$ cat src/rtl/nicnac16_pkg.sv
// Shared types and constants for the NICNAC16 memory arbiter slice.
// Requester IDs double as the owner / last-grant encoding.
package nicnac16_pkg;

    localparam int DEF_AW = 12;
    localparam int DEF_DW = 16;

    localparam logic REQ_CPU = 1'b0;
    localparam logic REQ_LDR = 1'b1;

    typedef enum logic [1:0] {
        IDLE   = 2'd0,
        ACCESS = 2'd1,
        RWAIT  = 2'd2,
        DONE   = 2'd3
    } state_e;

endpackage

$ cat src/rtl/nicnac16_mem_arbiter_rr_arb2.sv
// Combinational two-way round-robin pick: a lone requester wins,
// a tie goes to whoever was not granted last.
module rr_arb2
    import nicnac16_pkg::*;
(
    input  logic [1:0] req_i,
    input  logic       last_gnt_i,
    output logic       gnt_vld_o,
    output logic       gnt_id_o
);

    always_comb begin
        gnt_vld_o = |req_i;
        if (&req_i) begin
            gnt_id_o = ~last_gnt_i;
        end else if (req_i[REQ_LDR]) begin
            gnt_id_o = REQ_LDR;
        end else begin
            gnt_id_o = REQ_CPU;
        end
    end

endmodule

$ cat src/rtl/nicnac16_mem_arbiter.sv
// CPU / loader arbiter and sequencer for the single-port main RAM.
// Write acks 2 cycles after the sampling IDLE cycle, reads 3; every output is registered.
module nicnac16_mem_arbiter
    import nicnac16_pkg::*;
#(
    parameter int AW = DEF_AW,
    parameter int DW = DEF_DW
) (
    input  logic          clk_i,
    input  logic          rst_n_i,
    input  logic          cpu_req_i,
    input  logic          cpu_we_i,
    input  logic [AW-1:0] cpu_addr_i,
    input  logic [DW-1:0] cpu_wdata_i,
    output logic          cpu_ack_o,
    output logic [DW-1:0] cpu_rdata_o,
    input  logic          ldr_req_i,
    input  logic          ldr_we_i,
    input  logic [AW-1:0] ldr_addr_i,
    input  logic [DW-1:0] ldr_wdata_i,
    output logic          ldr_ack_o,
    output logic [DW-1:0] ldr_rdata_o,
    output logic          mem_en_o,
    output logic          mem_we_o,
    output logic [AW-1:0] mem_addr_o,
    output logic [DW-1:0] mem_wdata_o,
    input  logic [DW-1:0] mem_rdata_i,
    output logic          owner_ldr_o
);

    state_e        state_q, state_d;
    logic          last_gnt_q, last_gnt_d;
    logic          owner_q, owner_d;
    logic          we_q, we_d;
    logic          mem_en_q, mem_en_d;
    logic          mem_we_q, mem_we_d;
    logic [AW-1:0] mem_addr_q, mem_addr_d;
    logic [DW-1:0] mem_wdata_q, mem_wdata_d;
    logic          cpu_ack_q, cpu_ack_d;
    logic          ldr_ack_q, ldr_ack_d;
    logic [DW-1:0] cpu_rdata_q, cpu_rdata_d;
    logic [DW-1:0] ldr_rdata_q, ldr_rdata_d;
    logic          gnt_vld;
    logic          gnt_id;

    rr_arb2 u_arb (
        .req_i      ({ldr_req_i, cpu_req_i}),
        .last_gnt_i (last_gnt_q),
        .gnt_vld_o  (gnt_vld),
        .gnt_id_o   (gnt_id)
    );

    always_comb begin
        state_d     = state_q;
        last_gnt_d  = last_gnt_q;
        owner_d     = owner_q;
        we_d        = we_q;
        mem_en_d    = 1'b0;
        mem_we_d    = 1'b0;
        mem_addr_d  = mem_addr_q;
        mem_wdata_d = mem_wdata_q;
        cpu_ack_d   = 1'b0;
        ldr_ack_d   = 1'b0;
        cpu_rdata_d = cpu_rdata_q;
        ldr_rdata_d = ldr_rdata_q;

        case (state_q)
            IDLE: begin
                if (gnt_vld) begin
                    owner_d    = gnt_id;
                    last_gnt_d = gnt_id;
                    mem_en_d   = 1'b1;
                    state_d    = ACCESS;
                    if (gnt_id == REQ_LDR) begin
                        we_d        = ldr_we_i;
                        mem_we_d    = ldr_we_i;
                        mem_addr_d  = ldr_addr_i;
                        mem_wdata_d = ldr_wdata_i;
                    end else begin
                        we_d        = cpu_we_i;
                        mem_we_d    = cpu_we_i;
                        mem_addr_d  = cpu_addr_i;
                        mem_wdata_d = cpu_wdata_i;
                    end
                end
            end
            ACCESS: begin
                if (we_q) begin
                    cpu_ack_d = (owner_q == REQ_CPU);
                    ldr_ack_d = (owner_q == REQ_LDR);
                    state_d   = DONE;
                end else begin
                    state_d   = RWAIT;
                end
            end
            RWAIT: begin
                // RAM data belongs to the ACCESS cycle just past
                if (owner_q == REQ_LDR) begin
                    ldr_rdata_d = mem_rdata_i;
                    ldr_ack_d   = 1'b1;
                end else begin
                    cpu_rdata_d = mem_rdata_i;
                    cpu_ack_d   = 1'b1;
                end
                state_d = DONE;
            end
            DONE: begin
                owner_d = REQ_CPU;
                state_d = IDLE;
            end
            default: state_d = IDLE;
        endcase
    end

    always_ff @(posedge clk_i or negedge rst_n_i) begin
        if (!rst_n_i) begin
            state_q     <= IDLE;
            last_gnt_q  <= REQ_LDR;
            owner_q     <= REQ_CPU;
            we_q        <= 1'b0;
            mem_en_q    <= 1'b0;
            mem_we_q    <= 1'b0;
            mem_addr_q  <= '0;
            mem_wdata_q <= '0;
            cpu_ack_q   <= 1'b0;
            ldr_ack_q   <= 1'b0;
            cpu_rdata_q <= '0;
            ldr_rdata_q <= '0;
        end else begin
            state_q     <= state_d;
            last_gnt_q  <= last_gnt_d;
            owner_q     <= owner_d;
            we_q        <= we_d;
            mem_en_q    <= mem_en_d;
            mem_we_q    <= mem_we_d;
            mem_addr_q  <= mem_addr_d;
            mem_wdata_q <= mem_wdata_d;
            cpu_ack_q   <= cpu_ack_d;
            ldr_ack_q   <= ldr_ack_d;
            cpu_rdata_q <= cpu_rdata_d;
            ldr_rdata_q <= ldr_rdata_d;
        end
    end

    assign cpu_ack_o   = cpu_ack_q;
    assign ldr_ack_o   = ldr_ack_q;
    assign cpu_rdata_o = cpu_rdata_q;
    assign ldr_rdata_o = ldr_rdata_q;
    assign mem_en_o    = mem_en_q;
    assign mem_we_o    = mem_we_q;
    assign mem_addr_o  = mem_addr_q;
    assign mem_wdata_o = mem_wdata_q;
    assign owner_ldr_o = owner_q;

endmodule

$ cat config.mk
export PLATFORM = asap7
export DESIGN_NAME = nicnac16_mem_arbiter
export DESIGN_NICKNAME = d
export VERILOG_FILES = /design/src/rtl/nicnac16_pkg.sv /design/src/rtl/nicnac16_mem_arbiter_rr_arb2.sv /design/src/rtl/nicnac16_mem_arbiter.sv
export SDC_FILE = /design/constraint.sdc
export NUM_CORES = 1
export LEC_CHECK = 0
export ABC_CLOCK_PERIOD_IN_PS = 420
export BUFFER_PORTS_ARGS = -buffer_cell BUFx2_ASAP7_75t_R
export CAP_MARGIN = 20
export CORE_MARGIN = 0.75
export CORE_UTILIZATION = 35
export CORNER = BC
export CTS_BUF_LIST = BUFx4_ASAP7_75t_R
export DETAILED_ROUTE_END_ITERATION = 12
export HOLD_SLACK_MARGIN = 8.0
export MAX_ROUTING_LAYER = M5
export SLEW_MARGIN = 20
export SYNTH_ARGS = -nofsm -noshare
export SYNTH_HDL_FRONTEND = slang
export SYNTH_HIERARCHICAL = 1
export SYNTH_MINIMUM_KEEP_SIZE = 0
export SYNTH_SLANG_ARGS = --single-unit
$ cat constraint.sdc
# times in ps, capacitances in fF
create_clock -name clk_i -period 420 [get_ports clk_i]
set_input_delay 84 -clock clk_i [delete_from_list [all_inputs] [get_ports clk_i]]
set_output_delay 84 -clock clk_i [all_outputs]
set_load 10 [all_outputs]
* Word level (Yosys, flattened, before mapping) *
Cells that the tools add are included.

word-level totals
  register bits = 69
  output and inout bits = 65

cells by class
  equality and inequality tests = 4
  multiplexer cells = 20
  bitwise gates (word level) = 2
  reductions and logical operators = 8

operators by type and width
  kind                number
  $mux 16             1
  $mux 1              13
  $mux 12             1
  $reduce_and 2->1    5
  $pmux 2 s4          1
  $pmux 1 s2          3
  $eq 2x2->1 const B  2
  $eq 2x1->1 const B  1
  $logic_not 2->1     1
  $mux 2              1
  $ne 2x2->1 const B  1
  $not 1->1           2
  $reduce_bool 2->1   1
  $reduce_or 2->1     1

* Longest topological paths before layout *
Gate-level depths: netlist of the first run.

  word-level depth = 5
  gate-level depth with buffers = 6
  gate-level depth less buffers = 5

* Cells and area by module *
The synthesis of the first run kept the hierarchy.

by module, submodules not included
  module                times used  cells each  area each (µm²)
  nicnac16_mem_arbiter  1           361         49.645
  rr_arb2               1           3           0.262

* Worst setup path after synthesis of the first run *
OpenSTA, ideal clock, no wires.

  kind = in2reg
  start point = input cpu_req_i
  end point = register mem_addr_q[0], in the netlist mem_addr_o[0]
  arrival time = 184.6 ps
  required time = 404.8 ps
  path slack = 220.2 ps
  cell stages on the path = 6
  buffers on the path = 1
  cells stage by stage = OR2x2 -> NAND3x2 -> INVx2 -> BUFx3 -> OA211x2 -> AOI21x1

on the way
  longest elaborated chain between the ends = 3

ends and longest elaborated chain
  item                  RTL line                            RTL
  start, declared       nicnac16_mem_arbiter.sv:11          input logic cpu_req_i,
  $reduce_and 2->1      nicnac16_mem_arbiter_rr_arb2.sv:14  if (&req_i) begin
  $mux 1                nicnac16_mem_arbiter_rr_arb2.sv:14
  $mux 12               nicnac16_mem_arbiter.sv:74          if (gnt_id == REQ_LDR) begin
  end signal, assigned  nicnac16_mem_arbiter.sv:136         mem_addr_q <= mem_addr_d;
  end, declared         nicnac16_mem_arbiter.sv:37          logic [AW-1:0] mem_addr_q, mem_addr_d;

Parallel ways exist; a longest one is shown, timed or not.
A chain may end at the register's enable or synchronous reset.

* Worst setup path in the final report of the first run *
  start point = register owner_q, in the netlist owner_ldr_o
  end point = output owner_ldr_o

RTL lines
  item                    RTL line                     RTL
  start, declared         nicnac16_mem_arbiter.sv:33   logic owner_q, owner_d;
  start signal, assigned  nicnac16_mem_arbiter.sv:132  owner_q <= owner_d;
  end, declared           nicnac16_mem_arbiter.sv:28   output logic owner_ldr_o

No word-level cell between the ends.

==> summary.md, run 1 <==
| Metric | Value |
|---|---|
| CP delay by family, top | flip-flops |
| Slew Limit Headroom | between 40% and 50% |
| Crit path depth | 2 |
| Max cap viols | 0 |
| Initial DRC count | 64 |
| Hold buffers post-CTS | 0 |
| Die Y-Extent | ~13 µm |
| Post-synth cell types | 22 |
| Placer Congestion | 0.567 |
| Final setup TNS | 0 ps |
| Adder-Cell Fraction of Synth Area | 0% |
| Total gr overflow | 0 |
| Reg2reg end | ldr_rdata_o[7] |
| Yosys top cell by area | DFFASRHQNx1 |
| Worst Setup SP | owner_ldr_o |
| Clock buffer depth | 2 |
| Postcts setup bufs | 0 |
| Top Ports | ~140 |
| Async set-reset flop share out of synthesis | 100% |
| R2R Setup Slk | approximately 180 ps |
| CP required | ~340 ps |
| M4 wire len | 111 µm |
| Final instance area | between 60 and 70 µm² |
| Initial Utilization | 35.2% |
| Final min period | approximately 270 ps |
| Cell Rows | between 40 and 50 |
| Synthesized area | about 50 µm² |
| Synth-to-Final Area Change | 31.6% |
| Top_reg_cell synth | DFFASRHQNx1 |
| Mapped Cells | between 300 and 400 |
| CP endpoint | owner_ldr_o |
| Reg clk slew, reported paths | ~18 ps |
| Largest family of logic cells by synthesized area | compound AO/OA/AOI/OAI gates |
| Area of the die | between 150 and 200 µm² |
| XOR/XNOR share of the synthesized area | less than 1% |
| Compound-Gate Fraction of Synth Area | around a fifth |
| Share of Yosys cell area claimed by the top area cell type | a little over half |
| Global-route wire length before repair | between 1.5 and 2 mm |
| Vias in the first global route | 3760 |
| Top-count cell post-synth | INVx1 |
| CTS-repair resized insts | 0 |
| CP Max Fanout | 19 |
| Root Buffer | BUFx4 |
| Placed Instance Area | 64.3 µm² |
| Inserted Diodes | 0 |
| CP bufs+invs | 2 |
| M3 WL | 462 µm |
| Status | finished clean |
| Leak | approximately 30 nW |
| Syn avg cell area | approximately 0.14 µm² |
| Total track usage | 9.77% |
| RSZ-0062 raised after global routing | false |
| Setup violators final | 0 |
| H-tree depth | 3 |
| Slew @ Worst Pin | roughly 160 ps |
| Util after Layout | between 40% and 50% |
| Layout Nets | approximately 640 |
| Clock skew | approximately 2.8 ps |
| Max-slew violation count | 0 |
| Via count | between 3k and 4k |
| Worst vdd ir | 4130 µV |
| Simple-gate area share of the yosys netlist | about 14% |
| Synthesized flop and latch total | ~70 |
| Largest net degree at the start of global routing | 47 |
| Core ar. | roughly 140 µm² |
| Non-filler cells, final | 659 |
| Post-DP HPWL | 805 µm |
| Wirelength, routed | about 1.1 mm |
| Crit Path Class | flop to output port |
| M2 WL | 443 µm |
| Synth cell count leaders | 96 x INVx1, 69 x DFFASRHQNx1, 35 x AO21x1, 32 x NAND2x1, 31 x AOI21x1 |
| Clk Latency, worst-skew pair | 46 ps |
| Worst Reg-to-Reg Cells | 3 |
| Tcrit/Tclk final | about two thirds |
| Share of cells above drive strength 1 | about 36% |
| Router iterations before antenna repair | 4 |
| Wire per inst | 1.62 µm |
| Crit-path max cell delay | a little under 90 ps |
| Residual DRC count | 0 |
| TritonCTS clock tree | built |
| Die X | around 13 µm |
| Worst-path cell chain | INVx3 > BUFx2 |
| Pwr dens | 24200 nW/µm² |
| DR vias/cell | 5.79 |
| Placed cell count | roughly 640 |
| Fmax | approximately 3700 MHz |
| Setup crit start kind | flop |
| CTS sink cnt | 69 |
| CP Data Arrival Time | approximately 190 ps |
| CP Capture Type | output port |
| Final hold violations | 0 |
| Slowest CP cell | DFFASRHQNx1 |
| CTS Buf Count | 9 |
| HP Class | flop to flop |
| Hold path start | mem_wdata_o[1] |
| Detail Route Antenna Nets | 0 |
| Power Total | roughly 1.6 mW |
| Port Buf Inserts | 142 |
| Worst reg2reg startpoint | owner_ldr_o |
| Register area share after synthesis | a little over half |
| Synth warn | 33 |
| Top cells by area, synth | DFFASRHQNx1 52%, INVx1 8.4%, AOI21x1 7.2%, OA211x2 6.8%, AO21x1 6.1% |
## flip-flops by register name (all words and copies together), names as in the netlist
register     count
mem_en_o         1
cpu_ack_o        1
we_q             1
mem_wdata_o     16
mem_we_o         1
ldr_ack_o        1
ldr_rdata_o     16
last_gnt_q       1
cpu_rdata_o     16
mem_addr_o      12
state_q          2
owner_ldr_o      1
## where the power goes
part           leakage [nW]  switching, mW  total (mW)  internal [mW]
Sequential             8.06         0.0874       0.510          0.423
Clock                  1.03         0.0933       0.153         0.0592
Combinational          20.6          0.649       0.929          0.280
Total                  29.7          0.829        1.59          0.762
## layout by cell type, fill, tap and decap left out
cell / instances
NAND2x1: 32
INVx2: 6
DFFASRHQNx1: 69
BUFx6f: 1
BUFx2: 142
AND2x2: 4
INVx3: 3
AOI21x1: 31
BUFx4: 9
OA21x2: 1
OA211x2: 29
BUFx3: 3
INVx4: 1
OR3x2: 1
INVx1: 96
TIEHIx1: 69
INVx5: 1
OR3x1: 2
XOR2x2: 1
NOR2x2: 1
OR2x2: 1
AO21x1: 35
NAND3x2: 1
AND4x1: 16
AND3x1: 16
## final cells by class
| type | count | area [µm²] |
|---|---|---|
| clock inverters | 7 | 0.510 |
| clock buffers | 9 | 0.919 |
| multi-input cells | 171 | 17.3 |
| well taps | 88 | 2.57 |
| tie cells | 69 | 3.02 |
| repair buffers | 146 | 10.8 |
| inverters | 100 | 4.45 |
| flip-flops and latches | 69 | 26.2 |
| fillers | 800 | 76.1 |
## worst min path at each step
| stage | end | slack [ps] | depth (start not counted) |
|---|---|---|---|
| CTS | mem_wdata_o[1] | 40 | 1 |
| global route | mem_wdata_o[7] | 40 | 1 |
| floorplan | mem_addr_o[0] | 38 | 1 |
| finish | mem_wdata_o[1] | 39 | 1 |
| detailed placement | mem_addr_o[1] | 39 | 1 |
| global placement | mem_addr_o[8] | 39 | 1 |
## routing by layer
| layer | share of wire, % | GRT usage (%) | vias to the layer above |
|---|---|---|---|
| M7 | 0 | - | - |
| M3 | 43 | 13.4 | 250 |
| M6 | 0 | - | 0 |
| M5 | 4.9 | 2.92 | 0 |
| M4 | 10 | 3.08 | 70 |
| M2 | 41 | 17.8 | 2013 |
| M1 | - | - | 1482 |
## kinds of logic (layout without fill, tap and decap cells)
logic type / after synthesis / after routing
buffers and inverters: 123 / 262
AOI/OAI and AO/OA: 96 / 96
and+or+nand+nor: 74 / 74
DFF: 69 / 69
other: 1 / 69
xor gates and xnor gates: 1 / 1
## stage by stage
step | hold WS (ps) | setup slack, ps
final | 39.3 | 148
after global routing | 40.1 | 139
after CTS | 39.8 | 147
after detailed placement | 39.3 | 162
after global placement | 39.4 | 163
after floorplan | 38.0 | 220
(Power assumes the default switching activity.)
==> run 2, diff against run 1 <==
--- a/config.mk
+++ b/config.mk
@@ -5,7 +5,8 @@
 export SDC_FILE = /design/constraint.sdc
 export NUM_CORES = 1
 export LEC_CHECK = 0
-export ABC_CLOCK_PERIOD_IN_PS = 420
+export ABC_AREA = 1
+export ABC_CLOCK_PERIOD_IN_PS = 280
 export BUFFER_PORTS_ARGS = -buffer_cell BUFx2_ASAP7_75t_R
 export CAP_MARGIN = 20
 export CORE_MARGIN = 0.75
==> constraint.sdc (replaced) <==
# times in ps, capacitances in fF
create_clock -name clk_i -period 280 [get_ports clk_i]
set_input_delay 56 -clock clk_i [delete_from_list [all_inputs] [get_ports clk_i]]
set_output_delay 56 -clock clk_i [all_outputs]
set_load 10 [all_outputs]
==> summary.md, run 2 <==
| Metric | Value |
|---|---|
| Share of cells above drive strength 1 | 35.7% (was 35.9%) |
| Post-synth cell types | 23 (was 22) |
| Mapped Cells | 464 (was 364) |
| Yosys top cell by area | DFFASRHQNx1 (unchanged) |
| Hold buffers post-CTS | 0 (unchanged) |
| Pwr dens | 34200 nW/µm² (was 24200 nW/µm²) |
| RSZ-0062 raised after global routing | false (unchanged) |
| Initial DRC count | 86 (was 64) |
| TritonCTS clock tree | built (unchanged) |
| Switching power | 1.54 mW (was 829 µW) |
| Seq pwr share | 25.2% (was 32.1%) |
| Global-route wire length before repair | 2.04 mm (was 1.71 mm) |
| Largest net degree at the start of global routing | 60 (was 47) |
| Sw Share | 56.4% (was 52.1%) |
| Synthesized flop and latch total | 69 (unchanged) |
| Slew @ Worst Pin | 116 ps (was 164 ps) |
| H-tree depth | 3 (unchanged) |
| Fillers | 919 (was 800) |
| Clock Power Share | 8.9% (was 9.6%) |
| Inserted Diodes | 0 (unchanged) |
| Residual DRC count | 0 (unchanged) |
| DR vias/cell | 5.57 (was 5.79) |
| Wirelength, routed | 1.24 mm (was 1.07 mm) |
| Area of the die | 227 µm² (was 181 µm²) |
| Postcts setup bufs | 0 (unchanged) |
| Total gr overflow | 0 (unchanged) |
| CTS sink cnt | 69 (unchanged) |
| Slowest CP cell | DFFASRHQNx1 (unchanged) |
| Worst-path cell chain | INVx4 > BUFx2 (was INVx3 > BUFx2) |
| Detail Route Antenna Nets | 0 (unchanged) |
| CP Data Arrival Time | 173 ps (was 188 ps) |
| Placed Instance Area | 78.4 µm² (was 64.3 µm²) |
| Most frequent cells in the layout | 142 x BUFx2, 96 x INVx1, 90 x OAI21x1, 69 x DFFASRHQNx1, 69 x TIEHIx1 (was 142 x BUFx2, 96 x INVx1, 69 x DFFASRHQNx1, 69 x TIEHIx1, 35 x AO21x1) |
| Leak | 37.6 nW (was 29.7 nW) |
| Async set-reset flop share out of synthesis | 100% (unchanged) |
| Syn avg cell area | 0.139 µm² (was 0.137 µm²) |
| Final setup TNS | 0 ps (unchanged) |
| CP required | 224 ps (was 336 ps) |
| Post-DP HPWL | 981 µm (was 805 µm) |
| Worst Reg-to-Reg Cells | 5 (was 3) |
| Final instance area | 79.9 µm² (was 65.7 µm²) |
| Top-count cell post-synth | INVx1 (unchanged) |
| Top Ports | 143 (unchanged) |
| Placer Congestion | 0.581 (was 0.567) |
| Final hold violations | 0 (unchanged) |
| CP Max Fanout | 22 (was 19) |
| Setup violators final | 0 (unchanged) |
| Worst reg2reg startpoint | state_q[0] (was owner_ldr_o) |
| CTS-repair resized insts | 0 (unchanged) |
| Register area share after synthesis | 40.7% (was 52.4%) |
| HP Class | primary input to async pin (was flop to flop) |
| Synthesized area | 64.3 µm² (was 49.9 µm²) |
| CP endpoint | owner_ldr_o (unchanged) |
| Total track usage | 9.17% (was 9.77%) |
| Core ar. | 179 µm² (was 142 µm²) |
| Slew Limit Headroom | 63.7% (was 48.7%) |
| Worst Setup SP | owner_ldr_o (unchanged) |
| Crit Path Class | flop to output port (unchanged) |
| Reg clk slew, reported paths | 19 ps (was 18 ps) |
| Layout Nets | 746 (was 644) |
| Port Buf Inserts | 142 (unchanged) |
| Vias in the first global route | 4382 (was 3760) |
| Reg2reg end | cpu_rdata_o[11] (was ldr_rdata_o[7]) |
| Final min period | 229 ps |
| Die Y-Extent | 15.1 µm (was 13.4 µm) |
| Initial Utilization | 36.0% (was 35.2%) |
| Register area | 26.2 µm² (unchanged) |
| Max cap viols | 0 (unchanged) |
| Placed cell count | 755 (was 643) |
| Synth cell count leaders | 96 x INVx1, 90 x OAI21x1, 69 x DFFASRHQNx1, 63 x NOR2x1, 33 x NAND3x1 (was 96 x INVx1, 69 x DFFASRHQNx1, 35 x AO21x1, 32 x NAND2x1, 31 x AOI21x1) |
| Max-slew violation count | 0 (unchanged) |
| Status | finished clean (unchanged) |
| Commonest non-fill, non-tap cell in the layout | BUFx2 (unchanged) |
| Via count | 4295 (was 3815) |
| Clock skew | 2.84 ps (was 2.82 ps) |
| Combinational power share | 65.9% (was 58.3%) |
| Area of the multi-input gates | 30.2 µm² (was 17.3 µm²) |
| Non-filler cells, final | 771 (was 659) |
| Root Buffer | BUFx4 (unchanged) |
| Clk Latency, worst-skew pair | 48 ps (was 46 ps) |
| Synth warn | 33 (unchanged) |
| Synth-to-Final Area Change | 24.4% (was 31.6%) |
| CTS Buf Count | 9 (unchanged) |
| Cell Rows | 49 (was 44) |
| Crit-path max cell delay | 52 ps (was 89 ps) |
| CP Capture Type | output port (unchanged) |
| Top_reg_cell synth | DFFASRHQNx1 (unchanged) |
| Tcrit/Tclk final | 81.8% |
| R2R Setup Slk | 71 ps (was 180 ps) |
| Power Total | 2.74 mW (was 1.59 mW) |
| Top cells by area, synth | DFFASRHQNx1 41%, OAI21x1 16%, NOR2x1 8.6%, NAND3x1 8.2%, NAND2x2 7.3% (was DFFASRHQNx1 52%, INVx1 8.4%, AOI21x1 7.2%, OA211x2 6.8%, AO21x1 6.1%) |
| Cell internal pwr | 1.19 mW (was 762 µW) |
| Clock buffer depth | 2 (unchanged) |
| Fmax | approximately 4400 MHz |
| Setup crit start kind | flop (unchanged) |
| Wire per inst | 1.61 µm (was 1.62 µm) |
| Share of Yosys cell area claimed by the top area cell type | 40.7% (was 52.4%) |
| Router iterations before antenna repair | 4 (unchanged) |
| Die X | 15.1 µm (was 13.4 µm) |
| Worst vdd ir | 5630 µV (was 4130 µV) |
run 2: per-stage QoR:
stage	utilization [%]	setup WS, ps	hold slack, ps
6_report	44.8	51.0	15.8
5_1_grt	44.8	44.3	14.6
4_1_cts	44.8	50.8	16.8
3_5_place_dp	43.9	74.4	44.6
3_3_place_gp	43.9	76.0	44.8
2_1_floorplan	-	120	30.2
run 2: area by class of cell:
cell class	count	share of cell area [%]
clock buffers	9	1.15
repair buffers	154	14.5
inverters	101	5.78
clock inverters	7	0.748
multi-input cells	264	37.8
well taps	98	3.58
tie cells	69	3.78
flip-flops and latches	69	32.7
run 2: cell families (layout without fill, tap and decap cells):
group           count (synthesis)  in the layout  synth area share [%]
other cells                     1             69                0.0681
flops                          69             69                  40.7
buf+inv                       130            271                  12.3
simple gates                  169            169                  29.8
compound gates                 95             95                  17.1
run 2: worst min-delay path by stage:
| stage | slack, ps | to |
|---|---|---|
| after floorplan | 30 | last_gnt_q |
| after global placement | 45 | mem_wdata_o[2] |
| after detailed placement | 45 | mem_wdata_o[15] |
| after CTS | 17 | ldr_rdata_o[8] |
| after global routing | 15 | ldr_rdata_o[8] |
| final | 16 | ldr_rdata_o[8] |
run 2: layer usage:
layer | global-route usage (%) | wire [µm] | up-vias
M1 | - | - | 1731
M2 | 15.7 | 495 | 2269
M3 | 13.4 | 587 | 230
M4 | 2.83 | 103 | 65
M5 | 2.68 | 56 | 0
M6 | - | 0 | 0
M7 | - | 0 | -
run 2: power by group through the flow:
| stage | Sequential (mW) | Combinational, mW | Clock [mW] |
|---|---|---|---|
| floorplan | 0.687 | 1.60 | 0 |
| global placement | 0.700 | 1.80 | 0 |
| detailed placement | 0.702 | 1.82 | 0 |
| CTS | 0.690 | 1.82 | 0.248 |
| global route | 0.697 | 1.88 | 0.259 |
| finish | 0.689 | 1.80 | 0.244 |
run 2: worst max-delay path: cells and delay by family (launching register included):
kind                   cells  cell delay [ps]
buffers and inverters      2               63
DFF                        1               52
==> run 3, diff against run 2 <==
--- a/config.mk
+++ b/config.mk
@@ -5,8 +5,8 @@
 export SDC_FILE = /design/constraint.sdc
 export NUM_CORES = 1
 export LEC_CHECK = 0
-export ABC_AREA = 1
-export ABC_CLOCK_PERIOD_IN_PS = 280
+export ABC_AREA = 0
+export ABC_CLOCK_PERIOD_IN_PS = 230
 export BUFFER_PORTS_ARGS = -buffer_cell BUFx2_ASAP7_75t_R
 export CAP_MARGIN = 20
 export CORE_MARGIN = 0.75
==> constraint.sdc (replaced) <==
# times in ps, capacitances in fF
create_clock -name clk_i -period 230 [get_ports clk_i]
set_input_delay 46 -clock clk_i [delete_from_list [all_inputs] [get_ports clk_i]]
set_output_delay 46 -clock clk_i [all_outputs]
set_load 10 [all_outputs]
==> summary.md, run 3 (synthesis gave the netlist of run 1 again) <==
| Metric | Value |
|---|---|
| Status | finished clean (unchanged) |
| Power Total | 2.91 mW (was 2.74 mW) |
| Residual DRC count | 0 (unchanged) |
| Initial DRC count | 71 (was 86) |
| Hold slack | 17.4 ps (was 15.8 ps) |
| Vias in the first global route | 3756 (was 4382) |
| Port Buf Inserts | 142 (unchanged) |
| Final setup TNS | 0 ps (unchanged) |
| Router iterations before antenna repair | 3 (was 4) |
| Die Y-Extent | 13.4 µm (was 15.1 µm) |
| Synth-to-Final Area Change | 32.5% (was 24.4%) |
| Reg2reg end | ldr_rdata_o[10] (was cpu_rdata_o[11]) |
| Root Buffer | BUFx4 (unchanged) |
| Slowest CP cell | DFFASRHQNx1 (unchanged) |
| Share of cells above drive strength 1 | 36.5% (was 35.7%) |
| Placed cell count | 647 (was 755) |
| Slew Limit Headroom | 71.4% (was 63.7%) |
| Layout Nets | 649 (was 746) |
| Crit-path max cell delay | 51 ps (was 52 ps) |
| Worst vdd ir | 7430 µV (was 5630 µV) |
| Post-DP HPWL | 832 µm (was 981 µm) |
| Wire per inst | 1.62 µm (was 1.61 µm) |
| Area of the die | 181 µm² (was 227 µm²) |
| CTS-repair resized insts | 0 (unchanged) |
| Tcrit/Tclk final | roughly 94% |
| CP required | 184 ps (was 224 ps) |
| Fmax | around 4600 MHz |
| Top Ports | 143 (unchanged) |
| Detail Route Antenna Nets | 0 (unchanged) |
| M3 WL | 478 µm (was 587 µm) |
| Total track usage | 9.93% (was 9.17%) |
| TritonCTS clock tree | built (unchanged) |
| Max cap viols | 0 (unchanged) |
| CP Data Arrival Time | 169 ps (was 173 ps) |
| Via count | 3816 (was 4295) |
| Reg clk slew, reported paths | 17 ps (was 19 ps) |
| H-tree depth | 3 (unchanged) |
| Clk Latency, worst-skew pair | 45 ps (was 48 ps) |
| M2 WL | 422 µm (was 495 µm) |
| R2R Setup Slk | 28 ps (was 71 ps) |
| Inserted Diodes | 0 (unchanged) |
| Pwr dens | 44000 nW/µm² (was 34200 nW/µm²) |
| Worst Reg-to-Reg Cells | 3 (was 5) |
| Placed Instance Area | 64.7 µm² (was 78.4 µm²) |
| Crit path depth | 3 (was 2) |
| Slew @ Worst Pin | 91.4 ps (was 116 ps) |
| CP delay by family, top | buffers and inverters (unchanged) |
| Dpl ws | 30.9 ps (was 74.4 ps) |
| Setup crit start kind | flop (unchanged) |
| Clock skew | 2.20 ps (was 2.84 ps) |
| Leak | 30.1 nW (was 37.6 nW) |
| CP bufs+invs | 3 (was 2) |
| Setup violators final | 0 (unchanged) |
| Worst-path cell chain | BUFx3 > INVx3 > BUFx2 (was INVx4 > BUFx2) |
| CP Capture Type | output port (unchanged) |
| Commonest non-fill, non-tap cell in the layout | BUFx2 (unchanged) |
| CTS sink cnt | 69 (unchanged) |
| DR vias/cell | 5.75 (was 5.57) |
| Most frequent cells in the layout | 143 x BUFx2, 96 x INVx1, 69 x DFFASRHQNx1, 69 x TIEHIx1, 35 x AO21x1 (was 142 x BUFx2, 96 x INVx1, 90 x OAI21x1, 69 x DFFASRHQNx1, 69 x TIEHIx1) |
| Die X | 13.4 µm (was 15.1 µm) |
| M4 wire len | 121 µm (was 103 µm) |
| CTS Buf Count | 9 (unchanged) |
| Placer Congestion | 0.555 (was 0.581) |
| HP Class | primary input to async pin (unchanged) |
| Largest net degree at the start of global routing | 45 (was 60) |
| Core ar. | 142 µm² (was 179 µm²) |
| RSZ-0062 raised after global routing | false (unchanged) |
| Global-route wire length before repair | 1.74 mm (was 2.04 mm) |
| Wirelength, routed | 1.08 mm (was 1.24 mm) |
| Final min period | around 220 ps |
| Setup WS post-layout | 14.6 ps (was 51.0 ps) |
| Initial Utilization | 35.2% (was 36.0%) |
| Max-slew violation count | 0 (unchanged) |
| Non-filler cells, final | 664 (was 771) |
| Worst reg2reg startpoint | state_q[1] (was state_q[0]) |
| Final instance area | 66.1 µm² (was 79.9 µm²) |
| Total gr overflow | 0 (unchanged) |
| Util after Layout | 46.6% (was 44.8%) |
| Cell Rows | 44 (was 49) |
| Clock buffer depth | 2 (unchanged) |
| Crit Path Class | flop to output port (unchanged) |
| CP Max Fanout | 18 (was 22) |
| Final hold violations | 0 (unchanged) |
## run 3: layout make-up
type	count	area, µm²
Clock buffer	10	1.02
Clock inverter	6	0.379
Fill cell	769	75.6
Inverter	100	4.45
Multi-Input combinational cell	171	17.3
Sequential cell	69	26.2
Tap cell	88	2.57
Tie cell	69	3.02
Timing Repair Buffer	151	11.2
## run 3: power by group
group | internal [mW] | switching (mW)
sequential | 0.772 | 0.131
clock | 0.113 | 0.158
combinational | 0.519 | 1.22
## run 3: what timing repair did
action,CTS,global route
hold buffers,0,1
endpoints found under the hold margin,0,1
setup buffers,0,0
## run 3: worst max path at each step
stage / slack (ps) / from / end
4_1_cts: 13 / owner_ldr_o / owner_ldr_o
2_1_floorplan: 68 / cpu_req_i / mem_addr_o[0]
5_1_grt: 8 / owner_ldr_o / owner_ldr_o
3_5_place_dp: 31 / state_q[1] / ldr_rdata_o[10]
3_3_place_gp: 34 / cpu_req_i / mem_addr_o[7]
6_report: 15 / owner_ldr_o / owner_ldr_o
## run 3: per-layer routing
metal / GRT usage (%) / up-vias / share of wire [%]
M5: 3.39 / 0 / 5.1
M6: - / 0 / 0
M3: 13.9 / 266 / 44
M4: 3.46 / 71 / 11
M1: - / 1492 / -
M7: - / - / 0
M2: 17.1 / 1987 / 39
